[config.mk]
export PLATFORM = ihp-sg13g2
export DESIGN_NAME = kband_mem_stream_reader
export DESIGN_NICKNAME = d
export VERILOG_FILES = /design/src/rtl/kband_mem_pkg.sv /design/src/rtl/kband_sync_fifo.sv /design/src/rtl/kband_mem_stream_reader.sv
export SDC_FILE = /design/constraint.sdc
export NUM_CORES = 1
export LEC_CHECK = 0
export ABC_AREA = 1
export BUFFER_PORTS_ARGS = -buffer_cell sg13g2_buf_1
export CAP_MARGIN = 20
export CORE_ASPECT_RATIO = 1.75
export CORE_UTILIZATION = 45
export DETAILED_ROUTE_END_ITERATION = 8
export HOLD_SLACK_MARGIN = 0.15
export PLACE_DENSITY = 0.65
export SKIP_CTS_REPAIR_TIMING = 1
export SYNTH_ARGS = -nofsm -noshare
export SYNTH_HDL_FRONTEND = slang
export SYNTH_SLANG_ARGS = --single-unit
export TNS_END_PERCENT = 100
[constraint.sdc]
create_clock -name clk -period 4.6 [get_ports clk]
set_input_delay 0 -clock clk [delete_from_list [all_inputs] [get_ports clk]]
set_output_delay 0 -clock clk [all_outputs]
set_load 0.05 [all_outputs]
[src/rtl/kband_mem_pkg.sv]
// Shared types and constants for the KBand memory stream reader.
package kband_mem_pkg;

  localparam int DATA_W = 128;
  localparam int ADDR_W = 14;
  localparam int BE_W   = DATA_W / 8;

  // Reader control states.
  typedef enum logic [1:0] {
    IDLE  = 2'd0,
    READ  = 2'd1,
    DRAIN = 2'd2
  } state_e;

  // One captured memory word plus the end-of-block marker.
  typedef struct packed {
    logic              last;
    logic [DATA_W-1:0] data;
  } fifo_entry_t;

endpackage

[src/rtl/kband_sync_fifo.sv]
// Small synchronous FIFO with a registered show-ahead head word.
// The head register always holds the oldest entry, so the consumer sees
// data straight from a flop rather than through the storage read mux.
module kband_sync_fifo #(
  parameter int WIDTH = 8,
  parameter int DEPTH = 4,
  localparam int PTR_W = (DEPTH > 1) ? $clog2(DEPTH) : 1,
  localparam int CNT_W = $clog2(DEPTH + 1)
) (
  input  logic             clk,
  input  logic             reset,
  input  logic             push,
  input  logic [WIDTH-1:0] push_data,
  input  logic             pop,
  output logic [WIDTH-1:0] head_data,
  output logic             empty,
  output logic             full,
  output logic [CNT_W-1:0] count
);

  logic [WIDTH-1:0] mem_reg [DEPTH];
  logic [PTR_W-1:0] wr_ptr_reg;
  logic [PTR_W-1:0] rd_ptr_reg;
  logic [CNT_W-1:0] count_reg;
  logic [WIDTH-1:0] head_reg;
  logic             push_ok;
  logic             pop_ok;

  // Pointer advance with explicit wrap so DEPTH need not be a power of two.
  function automatic logic [PTR_W-1:0] ptr_inc(input logic [PTR_W-1:0] p);
    return (p == PTR_W'(DEPTH - 1)) ? '0 : p + 1'b1;
  endfunction

  assign empty     = (count_reg == '0);
  assign full      = (count_reg == CNT_W'(DEPTH));
  assign push_ok   = push & ~full;
  assign pop_ok    = pop & ~empty;
  assign count     = count_reg;
  assign head_data = head_reg;

  // Storage write; no reset so it can map onto distributed/block RAM.
  always_ff @(posedge clk) begin
    if (push_ok) begin
      mem_reg[wr_ptr_reg] <= push_data;
    end
  end

  // Pointers, occupancy and the show-ahead head register.
  always_ff @(posedge clk) begin
    if (reset) begin
      wr_ptr_reg <= '0;
      rd_ptr_reg <= '0;
      count_reg  <= '0;
      head_reg   <= '0;
    end else begin
      if (push_ok) begin
        wr_ptr_reg <= ptr_inc(wr_ptr_reg);
      end
      if (pop_ok) begin
        rd_ptr_reg <= ptr_inc(rd_ptr_reg);
      end
      case ({push_ok, pop_ok})
        2'b10:   count_reg <= count_reg + 1'b1;
        2'b01:   count_reg <= count_reg - 1'b1;
        default: count_reg <= count_reg;
      endcase
      // The incoming word becomes the head when nothing older survives this edge.
      if (push_ok && (empty || (count_reg == CNT_W'(1) && pop_ok))) begin
        head_reg <= push_data;
      end else if (pop_ok && count_reg > CNT_W'(1)) begin
        head_reg <= mem_reg[ptr_inc(rd_ptr_reg)];
      end
    end
  end

endmodule

[src/rtl/kband_mem_stream_reader.sv]
// Avalon-MM read master that streams a contiguous block of on-chip memory
// words out on a ready/valid source. Reads are issued one per cycle while
// FIFO credit remains; back-pressure simply withholds further reads.
module kband_mem_stream_reader #(
  parameter int DATA_W     = kband_mem_pkg::DATA_W,
  parameter int ADDR_W     = kband_mem_pkg::ADDR_W,
  parameter int FIFO_DEPTH = 4
) (
  input  logic                clk,
  input  logic                reset,
  input  logic                start,
  input  logic [ADDR_W-1:0]   base_addr,
  input  logic [ADDR_W:0]     word_count,
  output logic                busy,
  output logic                done,
  output logic [ADDR_W-1:0]   mem_address,
  output logic                mem_chipselect,
  output logic                mem_write,
  output logic [DATA_W/8-1:0] mem_byteenable,
  output logic                mem_clken,
  input  logic [DATA_W-1:0]   mem_readdata,
  output logic [DATA_W-1:0]   st_data,
  output logic                st_valid,
  input  logic                st_ready,
  output logic                st_last
);
  import kband_mem_pkg::*;

  localparam int CNT_W = $clog2(FIFO_DEPTH + 1);
  localparam logic [ADDR_W:0] CNT_ONE = (ADDR_W + 1)'(1);

  state_e            state_reg;
  logic [ADDR_W:0]   reads_left_reg;
  logic [ADDR_W-1:0] next_addr_reg;
  logic              cs_last_reg;
  logic              outstanding_reg;
  logic              cap_last_reg;

  fifo_entry_t       push_entry;
  fifo_entry_t       head_entry;
  logic              fifo_empty;
  logic              fifo_full;
  logic [CNT_W-1:0]  fifo_count;
  logic              pop;
  logic              credit_ok;
  logic              issue;

  assign mem_write      = 1'b0;
  assign mem_byteenable = '1;
  assign mem_clken      = 1'b1;

  assign pop      = st_valid & st_ready;
  assign st_valid = ~fifo_empty;
  assign st_data  = head_entry.data;
  assign st_last  = head_entry.last & ~fifo_empty;

  // Words already held, being captured, or being read this cycle must
  // leave room for one more, even if the sink stalls from now on.
  assign credit_ok = (32'(fifo_count) + 32'(outstanding_reg) + 32'(mem_chipselect))
                     < 32'(FIFO_DEPTH);
  assign issue     = (reads_left_reg != '0) && credit_ok;

  assign push_entry.last = cap_last_reg;
  assign push_entry.data = mem_readdata;

  kband_sync_fifo #(
    .WIDTH ($bits(fifo_entry_t)),
    .DEPTH (FIFO_DEPTH)
  ) u_fifo (
    .clk       (clk),
    .reset     (reset),
    .push      (outstanding_reg),
    .push_data (push_entry),
    .pop       (pop),
    .head_data (head_entry),
    .empty     (fifo_empty),
    .full      (fifo_full),
    .count     (fifo_count)
  );

  // Control FSM, address/remaining counters and the one-deep capture pipeline.
  always_ff @(posedge clk) begin
    if (reset) begin
      state_reg       <= IDLE;
      reads_left_reg  <= '0;
      next_addr_reg   <= '0;
      mem_address     <= '0;
      mem_chipselect  <= 1'b0;
      cs_last_reg     <= 1'b0;
      outstanding_reg <= 1'b0;
      cap_last_reg    <= 1'b0;
      busy            <= 1'b0;
      done            <= 1'b0;
    end else begin
      outstanding_reg <= mem_chipselect;
      cap_last_reg    <= cs_last_reg & mem_chipselect;
      mem_chipselect  <= 1'b0;
      cs_last_reg     <= 1'b0;
      done            <= 1'b0;
      case (state_reg)
        IDLE: begin
          if (start) begin
            if (word_count != '0) begin
              mem_chipselect <= 1'b1;
              mem_address    <= base_addr;
              next_addr_reg  <= base_addr + 1'b1;
              reads_left_reg <= word_count - CNT_ONE;
              cs_last_reg    <= (word_count == CNT_ONE);
              busy           <= 1'b1;
              state_reg      <= (word_count == CNT_ONE) ? DRAIN : READ;
            end else begin
              done <= 1'b1;
            end
          end
        end
        READ: begin
          if (issue) begin
            mem_chipselect <= 1'b1;
            mem_address    <= next_addr_reg;
            next_addr_reg  <= next_addr_reg + 1'b1;
            reads_left_reg <= reads_left_reg - CNT_ONE;
            cs_last_reg    <= (reads_left_reg == CNT_ONE);
            if (reads_left_reg == CNT_ONE) begin
              state_reg <= DRAIN;
            end
          end
        end
        DRAIN: begin
          if (pop && head_entry.last) begin
            state_reg <= IDLE;
            busy      <= 1'b0;
            done      <= 1'b1;
          end
        end
        default: state_reg <= IDLE;
      endcase
    end
  end

  // A capture into a full FIFO means the credit arithmetic is broken.
  assert property (@(posedge clk) disable iff (reset) !(outstanding_reg && fifo_full));

endmodule

# Word-level counts from Yosys, hierarchy flattened
# Memories as Yosys holds them, arrays and structs flattened.
# Index checks and enable logic that the tools add are counted.
[totals] regBits=187 mem_bits_rw=516 n_memories=1 word_cells=108 in_bits=161
[mem_list] memory="u_fifo.mem_reg" words=4 width=129 read_ports=1 rd_clocked_by_memory_dff=0 wr=1 line="kband_sync_fifo.sv:21" text="logic [WIDTH-1:0] mem_reg [DEPTH];"
[classes] mux=42 n_addsub=10 bitwise=7 n_reduce_logical=17 order_cmp=2 eq_ne=15
[ops] op="129-bit 2-to-1 mux" count=2
[ops] op="14-bit 2-to-1 mux" count=6
[ops] op="14-bit one-hot mux with 2 select lines" count=2
[ops] op="15-bit 2-to-1 mux" count=3
[ops] op="15-bit by 1-bit == test with 1-bit output, second input constant" count=2
[ops] op="15-bit one-hot mux with 2 select lines" count=1
[ops] op="15-bit nonzero test" count=2
[ops] op="15-bit by 1-bit subtractor with 15-bit output, second input constant" count=2
[ops] op="14-bit by 1-bit adder with 14-bit output, second input constant" count=2
[ops] op="2-bit 2-to-1 mux" count=8
[ops] op="1-bit 2-to-1 mux" count=14
[ops] op="2-bit inequality test, second input constant" count=5
[ops] op="2-bit == test, second input constant" count=4
[ops] op="1-bit one-hot mux with 2 select lines" count=4
[ops] op="4-bit AND reduction" count=2
[ops] op="2-bit nonzero test" count=4
[ops] op="2-bit one-hot mux with 3 select lines" count=1
[ops] op="3-bit one-hot mux with 2 select lines" count=1
[ops] op="4-bit by 1-bit adder with 5-bit output" count=1
[ops] op="1-bit bitwise AND" count=5
[ops] op="1-bit logical AND" count=5
[ops] op="5-bit by 3-bit less-than comparator with 1-bit output, second input constant" count=1
[ops] op="5-bit AND reduction" count=1
[ops] op="2-bit by 1-bit adder with 2-bit output, second input constant" count=2
[ops] op="other kinds (11)" count=13

# Depth between registers and ports, before layout
# Gate-level depths: netlist of run 1.
[depth] depth_word=8 depth_mapped=18 ltp_nobuf=16

# Cells and area by module
# From an unflattened synthesis of run 1, not the netlist that was laid out.
[unflattened] hier_cells=4113 hier_area_um2=65937.9
[modules_own_cells] mod="kband_sync_fifo" area_each_um2=60228.1 cells_per_inst=3681 seq_area_each_um2=31940.7 instances=1
[modules_own_cells] mod="kband_mem_stream_reader" area_each_um2=5709.8 cells_per_inst=432 seq_area_each_um2=2498.4 instances=1

# Least setup slack after synthesis of run 1
# OpenSTA, ideal clock, no wires.
[synth_timing] path_kind="register to register" start="reg state_reg[0]" end="reg next_addr_reg[13]" required_ns=4.481 setup_slack_ns=2.971 t_arrival_ns=1.510 path_buffers=5 path_stages_with_launch=18 cell_sequence="dfrbpq_1 -> buf_16 -> nand2_2 -> buf_8 -> nand2b_2 -> o21ai_1 -> buf_4 -> nor3_2 -> nand3_1 -> buf_4 -> nor3_2 -> nand3_1 -> buf_4 -> nor3_2 -> nand2_1 -> nand2_1 -> nor2b_2 -> nor2b_2"
[synth_between] elab_chain_len=3
[synth_rtl] element="start: declaration" line="kband_mem_stream_reader.sv:32" text="state_e state_reg;"
[synth_rtl] element="start signal: assignment" line="kband_mem_stream_reader.sv:110" text="state_reg <= (word_count == CNT_ONE) ? DRAIN : READ;"
[synth_rtl] element="2-bit by 1-bit == test with 1-bit output or 2-bit zero test (tied branches)" line="kband_mem_stream_reader.sv:100" text="case (state_reg)"
[synth_rtl] element="2-bit inequality test (no line) or 2-bit nonzero test (tied branches)"
[synth_rtl] element="4-bit AND reduction (no line)"
[synth_rtl] element="end signal: assignment" line="kband_mem_stream_reader.sv:106" text="next_addr_reg <= base_addr + 1'b1;"
[synth_rtl] element="end signal: assignment" line="kband_mem_stream_reader.sv:120" text="next_addr_reg <= next_addr_reg + 1'b1;"
[synth_rtl] element="end: declaration" line="kband_mem_stream_reader.sv:34" text="logic [ADDR_W-1:0] next_addr_reg;"
# Parallel ways exist; a longest one is shown, timed or not.
# A chain may end at the register's enable or synchronous reset.

# Worst setup path in the final report of run 1
[layout_timing] start="reg u_fifo.count_reg[0], in the netlist u_fifo.count[0]" end="reg u_fifo.head_reg[72], in the netlist u_fifo.head_data[72]"
[layout_between] elab_chain_len=8
[layout_rtl] element="start: declaration" line="kband_sync_fifo.sv:24" text="logic [CNT_W-1:0] count_reg;"
[layout_rtl] element="start signal: assignment" line="kband_sync_fifo.sv:63" text="2'b10: count_reg <= count_reg + 1'b1;"
[layout_rtl] element="start signal: assignment" line="kband_sync_fifo.sv:64" text="2'b01: count_reg <= count_reg - 1'b1;"
[layout_rtl] element="start signal: assignment" line="kband_sync_fifo.sv:65" text="default: count_reg <= count_reg;"
[layout_rtl] element="3-bit zero test" line="kband_sync_fifo.sv:34" text="assign empty = (count_reg == '0);"
[layout_rtl] element="1-bit inverter" line="kband_sync_fifo.sv:37, kband_mem_stream_reader.sv:53"
[layout_rtl] element="1-bit bitwise AND" line="kband_mem_stream_reader.sv:52" text="assign pop = st_valid & st_ready;"
[layout_rtl] element="1-bit bitwise AND" line="kband_sync_fifo.sv:37" text="assign pop_ok = pop & ~empty;"
[layout_rtl] element="1-bit logical AND" line="kband_sync_fifo.sv:68" text="if (push_ok && (empty || (count_reg == CNT_W'(1) && pop_ok))) begin"
[layout_rtl] element="1-bit logical OR" line="kband_sync_fifo.sv:68"
[layout_rtl] element="1-bit logical AND" line="kband_sync_fifo.sv:68"
[layout_rtl] element="129-bit 2-to-1 mux or 2-bit nonzero test (tied branches)"
[layout_rtl] element="end signal: assignment" line="kband_sync_fifo.sv:69" text="head_reg <= push_data;"
[layout_rtl] element="end signal: assignment" line="kband_sync_fifo.sv:71" text="head_reg <= mem_reg[ptr_inc(rd_ptr_reg)];"
[layout_rtl] element="end: declaration" line="kband_sync_fifo.sv:25" text="logic [WIDTH-1:0] head_reg;"
# Parallel ways exist; a longest one is shown, timed or not.

==> results of run 1 <==
==> worst min path at each step <==
stage                           from                   end  cells after the start
CTS                            start           cs_last_reg                      3
finish              mem_readdata[36]  u_fifo.head_data[36]                      4
global placement               start           cs_last_reg                      3
global route        mem_readdata[36]  u_fifo.head_data[36]                      4
detailed placement             start           cs_last_reg                      3
floorplan                      start           cs_last_reg                      2
==> where the power goes <==
group	internal, mW	switching (mW)
clock network	3.56	1.83
logic	1.91	3.70
registers	10.7	0.672
==> routing by layer <==
| metal | up-vias | track usage, % | wire length, um |
|---|---|---|---|
| Metal2 | 12700 | 25.0 | 69200 |
| Metal5 | - | 0 | 12 |
| Metal4 | 2 | 0.0741 | 2990 |
| Metal3 | 450 | 14.2 | 49600 |
| Metal1 | 14800 | - | - |
==> through the flow <==
stage	hold WS [ns]	cells
final	0.259	5010
after global routing	0.147	5010
after CTS	-0.205	4828
after detailed placement	0.224	4714
after global placement	0.214	4714
after floorplan	0.110	4441
==> Yosys cell counts (all sizes together) (3+ instances only) <==
cell type  instances  share of area [%]
nand3             32               0.49
nor3              16               0.28
a221oi             3              0.073
dfrbpq           703                 58
buf              440                5.8
nor2b              7               0.12
xnor2              9               0.22
nand2            838                 10
nand4            130                2.4
nor2              53               0.67
a22oi            131                2.4
inv              182                1.7
a21oi            183                2.8
o21ai            837                 13
nand2b           148                2.3
nor4               5              0.091
==> cells by family (layout without fill, tap and decap cells) <==
family	after synthesis	in the layout	synth area share (%)
AND/OR/NAND/NOR	1230	1230	16.6
other	2	721	0.0243
XOR/XNOR	10	10	0.243
flip-flops	703	703	57.7
AO/OA/AOI/OAI	1155	1155	18.0
buffers and inverters	622	1191	7.46
==> worst register-to-register path: stages (launching register included) <==
cell,delay [ns]
dfrbpq_1,0.19
inv_1,0.08
o21ai_1,0.20
buf_1,0.28
buf_1,0.21
buf_1,0.15
buf_1,0.18
buf_1,0.20
buf_1,0.18
buf_1,0.17
nand4_1,0.14
o21ai_1,0.07
a21oi_1,0.07
==> cells in the final DEF, fill, tap and decap left out, types with 13 or more instances in the layout <==
master	instances
nor3_1	13
dlygate4sd3_1	182
buf_16	113
nor2_1	49
a21oi_1	183
inv_1	181
nand3_1	32
dfrbpq_1	703
a22oi_1	131
nand2_1	830
tiehi	720
nand4_1	130
buf_1	709
nand2b_1	146
o21ai_1	837
==> final cells by class <==
type | count | area [sq um]
inverters | 182 | 1010
multi-input cells | 2395 | 20800
tie cells | 721 | 5230
fillers | 7106 | 57100
flip-flops and latches | 703 | 34400
clock inverters | 1 | 5.44
clock buffers | 113 | 5130
repair buffers | 895 | 8150
==> flow_summary.toml, run 1 <==
[setup_path]
slowest_delay_ns = 0.28
r2r-start = "u_fifo.count[0]"
startpoint = "u_fifo.count[0]"
cp_data_arrival_time_ns = 2.45
cp_num_buf_inv = 8
worstReg2RegEnd = "u_fifo.head_data[72]"
crit_path_end = "u_fifo.head_data[72]"
cp_slowest_cell = "buf_1"
crit_top_cell = "buf_1"
cp.depth = 12
worstPathCellList = "inv_1 > o21ai_1 > buf_1 > buf_1 > buf_1 > buf_1 > buf_1 > buf_1 > buf_1 > nand4_1 > o21ai_1 > a21oi_1"
path_delay_family = "buffers and inverters"
cp-end-kind = "flip-flop"
required_ns = 4.82
startpoint_type = "flip-flop"
ff2ff_setup_slack_ns = 2.36
critical_path_class = "reg -> reg"
critPathMaxFanout = 8
reg2reg_depth = 12

[placed_design]
place_area_sq_um = 66600
dp_hpwl_um = 93900
portBuffers = 307
place_congestion = 0.543
place_ws_ns = 2.36

[synth]
syn_inst = 3722
synth_area_sq_um = 59700
ys_warn_count = 1
ys_seq_area_share_pct = 57.7
syn_avg_cell_area_sq_um = 16.0
ys.flop_type = "dfrbpq_1"
synth.distinct_cells = 32
synth_seq_cells = 703

[min_path]
hp-class = "in -> reg"

[timing]
tightest_slew_ns = 0.585
fmax_mhz = 447
finalSetupViolations = 0
rsz0062_at_grt = "no"
min_period_over_period_pct = 48.6
tns_ns = 0
clock_skew_ns = 0.0227
slew_viol_final = 0
finalHoldViolCount = 0
fin_ws_ns = 2.36
drv_fanout = 1
max-slew-margin-rel_pct = 76.7
final.min_clock_period_ns = 2.24

[clock_network]
cts.sink_count = 703
h-tree-depth = 4
cts_tree = "done"
clk_pin_slew_worst_paths_ns = 0.02
clock_latency_ns = 0.36
cts_buffer_depth = 3
cts-root-buf = "buf_16"
cts-buffers-inserted = 105

[power]
max-vdd-ir-drop_mv = 4.94
p_total_mw = 22.4
cellLeakagePower_nw = 4050
power.density_nw_per_um2 = 299

[status]
violations = "fanout limit"
outcome = "finished, violations left"

[global_route]
grt_pass1_vias = 27500
gr-usage-all-layers_pct = 9.53
overflow = 0
grt_first_pass_wirelength_um = 184000
antenna_found_initial = 0
grt_max_degree = 17

[floorplan]
rows = 127
io_pins = 326
dieWidth_um = 310
placeableCoreArea_sq_um = 132000
initial_core_util_pct = 45.3
die_h_um = 517
well_tap_count = 0
die-area_sq_um = 160000

[routing]
route.detailed.drc = 0
drtIter0Drc = 1220
avgRoutedWirePerCell_um = 24.3
routed_via_density = 5.58
ant_nets = 0
route.final.wire_length_um = 122000
route.vias.total = 28000
firstDrtPassIters = 5

[run]
drv_cap = 0

[cells_and_area]
finalCoreUtilization_pct = 56.7
drive_above_1_share_pct = 2.77
largest_reg_flops = 516
finish.net_count = 5164
finalInstanceArea_sq_um = 74700
area_growth_syn_to_layout_pct = 25.2
insertedDiodeCount = 0
Power figures use the tool's default switching activity.
==> inputs of run 2 (changes only) <==
Settings changed: PLACE_DENSITY 0.65 to 0.68.
Clock period 4.6 ns to 2 ns, I/O delays scaled along.
==> run 2 against run 1 <==
Compared with the run above: the run still ends with fanout limit unresolved; final area rose by 1.2%; clock-buffer cell count did not move; hold slack improved by 0.0026 ns; critical path type is now in -> reg; largest cell class unchanged; highest routed layer is now Metal4.
==> flow_summary.toml, run 2 (same netlist as run 1, synthesis figures left out) <==
[clock_network]
h-tree-depth = 4
cts.sink_count = 703
cts_tree = "done"
clk_pin_slew_worst_paths_ns = 0.03
cts_buffer_depth = 3
clock_latency_ns = 0.34
cts-root-buf = "buf_16"
cts-buffers-inserted = 105

[timing]
tightest_slew_ns = 0.345
tns_ns = 0
fmax_mhz = 514
drv_fanout = 1
clock_skew_ns = 0.00797
max-slew-margin-rel_pct = 86.3
finalSetupViolations = 0
slew_viol_final = 0
fin_ws_ns = 0.0526
final.min_clock_period_ns = 1.95
finalHoldViolCount = 0
min_period_over_period_pct = 97.4

[routing]
avgRoutedWirePerCell_um = 24.7
ant_nets = 0
wl_metal3_um = 51300
route.vias.total = 28500
route.final.wire_length_um = 125000
wl_metal4_um = 3380
drtIter0Drc = 1245
routed_via_density = 5.61
route.detailed.drc = 0
wl_metal2_um = 70700
firstDrtPassIters = 5

[cells_and_area]
finalCoreUtilization_pct = 57.4
insertedDiodeCount = 0
stdcell_count = 5077
nFillCells = 7104
drive_above_1_share_pct = 4.37
largest_reg_flops = 516
layout.cells.most_common = "o21ai_1"
finish.net_count = 5231
most-common-layout-cells = "837 x o21ai_1, 829 x nand2_1, 720 x tiehi, 703 x dfrbpq_1, 701 x buf_1"
area_growth_syn_to_layout_pct = 26.8

[power]
p_comb_share_pct = 25.6
switching_power_mw = 14.5
cellLeakagePower_nw = 4000
p_sw_share_pct = 27.9
max-vdd-ir-drop_mv = 19.0
pwr-share-seq_pct = 50.4
power.density_nw_per_um2 = 687
p_clk_share_pct = 24.0
p_int_mw = 37.4

[floorplan]
die-area_sq_um = 160000
well_tap_count = 0
initial_core_util_pct = 45.3
rows = 127
dieWidth_um = 310
die_h_um = 517
io_pins = 326
placeableCoreArea_sq_um = 132000

[global_route]
grt_pass1_vias = 27900
antenna_found_initial = 0
overflow = 0
gr-usage-all-layers_pct = 9.78
grt_first_pass_wirelength_um = 189000
grt_max_degree = 17

[min_path]
hp-class = "in -> reg"

[setup_path]
startpoint_type = "input pin"
critical_path_class = "in -> reg"
cp-end-kind = "flip-flop"
critPathMaxFanout = 4
cp_data_arrival_time_ns = 2.17
required_ns = 2.23

[placed_design]
place_ws_ns = 0.151
numPlacedInstances = 4787
place_congestion = 0.545
portBuffers = 307
dp_hpwl_um = 95300

[status]
outcome = "finished, violations left"
violations = "fanout limit"

[run]
drv_cap = 0
==> run 2: worst max-delay path, stage by stage <==
cell,delay (ns)
dlygate4sd3_1,0.37
buf_1,0.10
nor2_1,0.16
nand2_2,0.12
nor2_1,0.13
nand3_1,0.16
nor2_1,0.09
inv_1,0.07
nor2_1,0.10
a22oi_1,0.07
dlygate4sd3_1,0.39
nor2_1,0.05
dlygate4sd3_1,0.37
==> run 2: area by class of cell <==
type,count,area [sq um],share of cell area (%)
inverters,182,1010,1.33
flip-flops and latches,703,34400,45.5
clock buffers,113,5130,6.78
clock inverters,1,5.44,0.00720
multi-input cells,2395,20800,27.5
repair buffers,962,9040,12.0
tie cells,721,5230,6.92
==> run 2: power by group through the flow <==
stage               registers [mW]  logic, mW  clock network (mW)
finish                        26.2       13.3                12.4
detailed placement            26.3       13.0                   0
floorplan                     26.0       9.48                   0
global route                  26.5       14.8                13.0
global placement              26.2       12.8                   0
CTS                           26.2       13.1                12.5
==> run 2: metrics by stage <==
stage	area (sq um)	hold WS, ns	power, mW
detailed placement	67600	0.240	39.3
CTS	72700	-0.197	51.8
global route	75600	0.185	54.4
finish	75600	0.262	51.9
floorplan	64900	0.110	35.5
global placement	67600	0.231	39.0
==> run 2: path summary, 6_finish.rpt <==
| kind | start | to | slack, ns | cells past startpoint |
|---|---|---|---|---|
| worst max register to register | state_reg[0] | reads_left_reg[4] | 0.14 | 9 |
| worst min-delay path | reset | next_addr_reg[0] | 0.26 | 3 |
| worst min register to register | cs_last_reg | cap_last_reg | 0.28 | 1 |
| worst max-delay path | word_count[2] | done | 0.05 | 13 |
==> run 2: per-layer routing <==
metal   up-vias  GRT usage (%)  share of wire (%)
Metal1    15000              -                  -
Metal2    13000           25.5                 56
Metal3      506           14.6                 41
Metal4        0          0.119                2.7
Metal5        -              0                  0
==> inputs of run 3 (changes only) <==
Settings changed: CORE_UTILIZATION 45 to 53, PLACE_DENSITY 0.68 to 0.78.
==> run 3 against run 2 <==
Compared with the run above: the flow still finishes with violations (fanout limit); fmax rose by 6.5%; core utilization grew 10 points; via count up 3.0%; sequential cell count is the same; final area shrank 0.33%; critical path depth is 1 higher; non-clock buffer count shrank 6; clock-buffer cell count unchanged; register-to-register slack gained 0.03 ns; sequential power about the same; first-iteration DRC count increased by 50%.
==> flow_summary.toml, run 3 (same netlist as run 1, synthesis figures left out) <==
[setup_path]
slowest_delay_ns = 0.22
cp-end-kind = "flip-flop"
startpoint_type = "flip-flop"
cp_num_buf_inv = 4
critPathMaxFanout = 8
cp_slowest_cell = "dfrbpq_1"
ff2ff_setup_slack_ns = 0.17
cp_data_arrival_time_ns = 2.05
worstPathCellList = "nand2_2 > buf_8 > buf_1 > a21oi_1 > inv_1 > nand3_1 > nor3_2 > nand3_1 > buf_4 > nor3_2 > nand2_1 > nand2_1 > nor2b_2 > nor2b_2"
path_delay_family = "simple AND/OR/NAND/NOR gates"
critical_path_class = "reg -> reg"
required_ns = 2.22

[routing]
firstDrtPassIters = 5
drtIter0Drc = 1863
route.final.wire_length_um = 126000
route.detailed.drc = 0
ant_nets = 0
avgRoutedWirePerCell_um = 24.8
route.vias.total = 29400
routed_via_density = 5.79

[global_route]
grt_first_pass_wirelength_um = 186000
grt_max_degree = 17
gr-usage-all-layers_pct = 11.2
metal3_usage_pct = 15.8
antenna_found_initial = 0
metal2_usage_pct = 30.2
grt_busiest_layer = "Metal2"
grt_pass1_vias = 27500
grtUsagemetal4_pct = 0.164
overflow = 0

[timing]
tns_ns = 0
tightest_slew_ns = 0.342
min_period_over_period_pct = 91.5
finalSetupViolations = 0
clock_skew_ns = 0.00780
drv_fanout = 1
slew_viol_final = 0
max-slew-margin-rel_pct = 86.4
hold_ws_ns = 0.263
fmax_mhz = 547
finalHoldViolCount = 0
fin_ws_ns = 0.171
final.min_clock_period_ns = 1.83

[cells_and_area]
finalCoreUtilization_pct = 67.4
multi_input_area_sq_um = 20800
stdcell_count = 5071
seq_area_sq_um = 34400
largest_reg_flops = 516
finalInstanceArea_sq_um = 75400
finish.net_count = 5225
layout.cells.most_common = "o21ai_1"
area_growth_syn_to_layout_pct = 26.3
drive_above_1_share_pct = 3.85
most-common-layout-cells = "837 x o21ai_1, 829 x nand2_1, 727 x buf_1, 720 x tiehi, 703 x dfrbpq_1"
nFillCells = 5208
insertedDiodeCount = 0

[clock_network]
cts-buffers-inserted = 105
cts_buffer_depth = 3
h-tree-depth = 4
cts.sink_count = 703
clock_latency_ns = 0.34
cts-root-buf = "buf_16"
cts_tree = "done"
clk_pin_slew_worst_paths_ns = 0.03

[run]
drv_cap = 0

[min_path]
hp-class = "reg -> reg"

[status]
outcome = "finished, violations left"
violations = "fanout limit"

[power]
max-vdd-ir-drop_mv = 10.5
p_int_mw = 37.4
pwr-share-seq_pct = 50.5
switching_power_mw = 14.5
p_total_mw = 51.9
cellLeakagePower_nw = 2830
p_clk_share_pct = 23.9
power.density_nw_per_um2 = 689
p_sw_share_pct = 28.0
p_comb_share_pct = 25.7

[floorplan]
die_h_um = 479
io_pins = 326
dieWidth_um = 289
die-area_sq_um = 138000
well_tap_count = 0
initial_core_util_pct = 53.3
placeableCoreArea_sq_um = 112000
rows = 117

[placed_design]
place_area_sq_um = 67400
numPlacedInstances = 4785
portBuffers = 307
place_ws_ns = 0.112
place_congestion = 0.536
dp_hpwl_um = 93500
==> run 3: worst paths after layout <==
path                                     endpoint          from  cells after the start
worst max-delay path            next_addr_reg[13]  state_reg[0]                     14
worst min-delay path                 cap_last_reg   cs_last_reg                      1
worst max register to register  next_addr_reg[13]  state_reg[0]                     14
worst min register to register       cap_last_reg   cs_last_reg                      1
==> run 3: layout make-up <==
| class | count | area share [%] |
|---|---|---|
| sequential | 703 | 45.7 |
| multi-input combinational | 2395 | 27.5 |
| timing repair buffer | 956 | 11.7 |
| tie | 721 | 6.94 |
| clock buffer | 113 | 6.80 |
| inverter | 182 | 1.34 |
| clock inverter | 1 | 0.00722 |
==> run 3: routing by layer <==
layer	part of all wire [%]	wire [um]	vias up
Metal4	4.8	5980	2
Metal3	39	49500	921
Metal1	-	-	15000
Metal5	0.0064	8	-
Metal2	56	70100	13500
==> run 3: power groups by stage <==
stage / Combinational (mW) / Sequential (mW) / Clock (mW)
floorplan: 9.48 / 26.0 / 0
global placement: 12.6 / 26.2 / 0
detailed placement: 12.9 / 26.3 / 0
CTS: 13.0 / 26.2 / 12.5
global route: 14.8 / 26.5 / 12.9
finish: 13.3 / 26.2 / 12.4
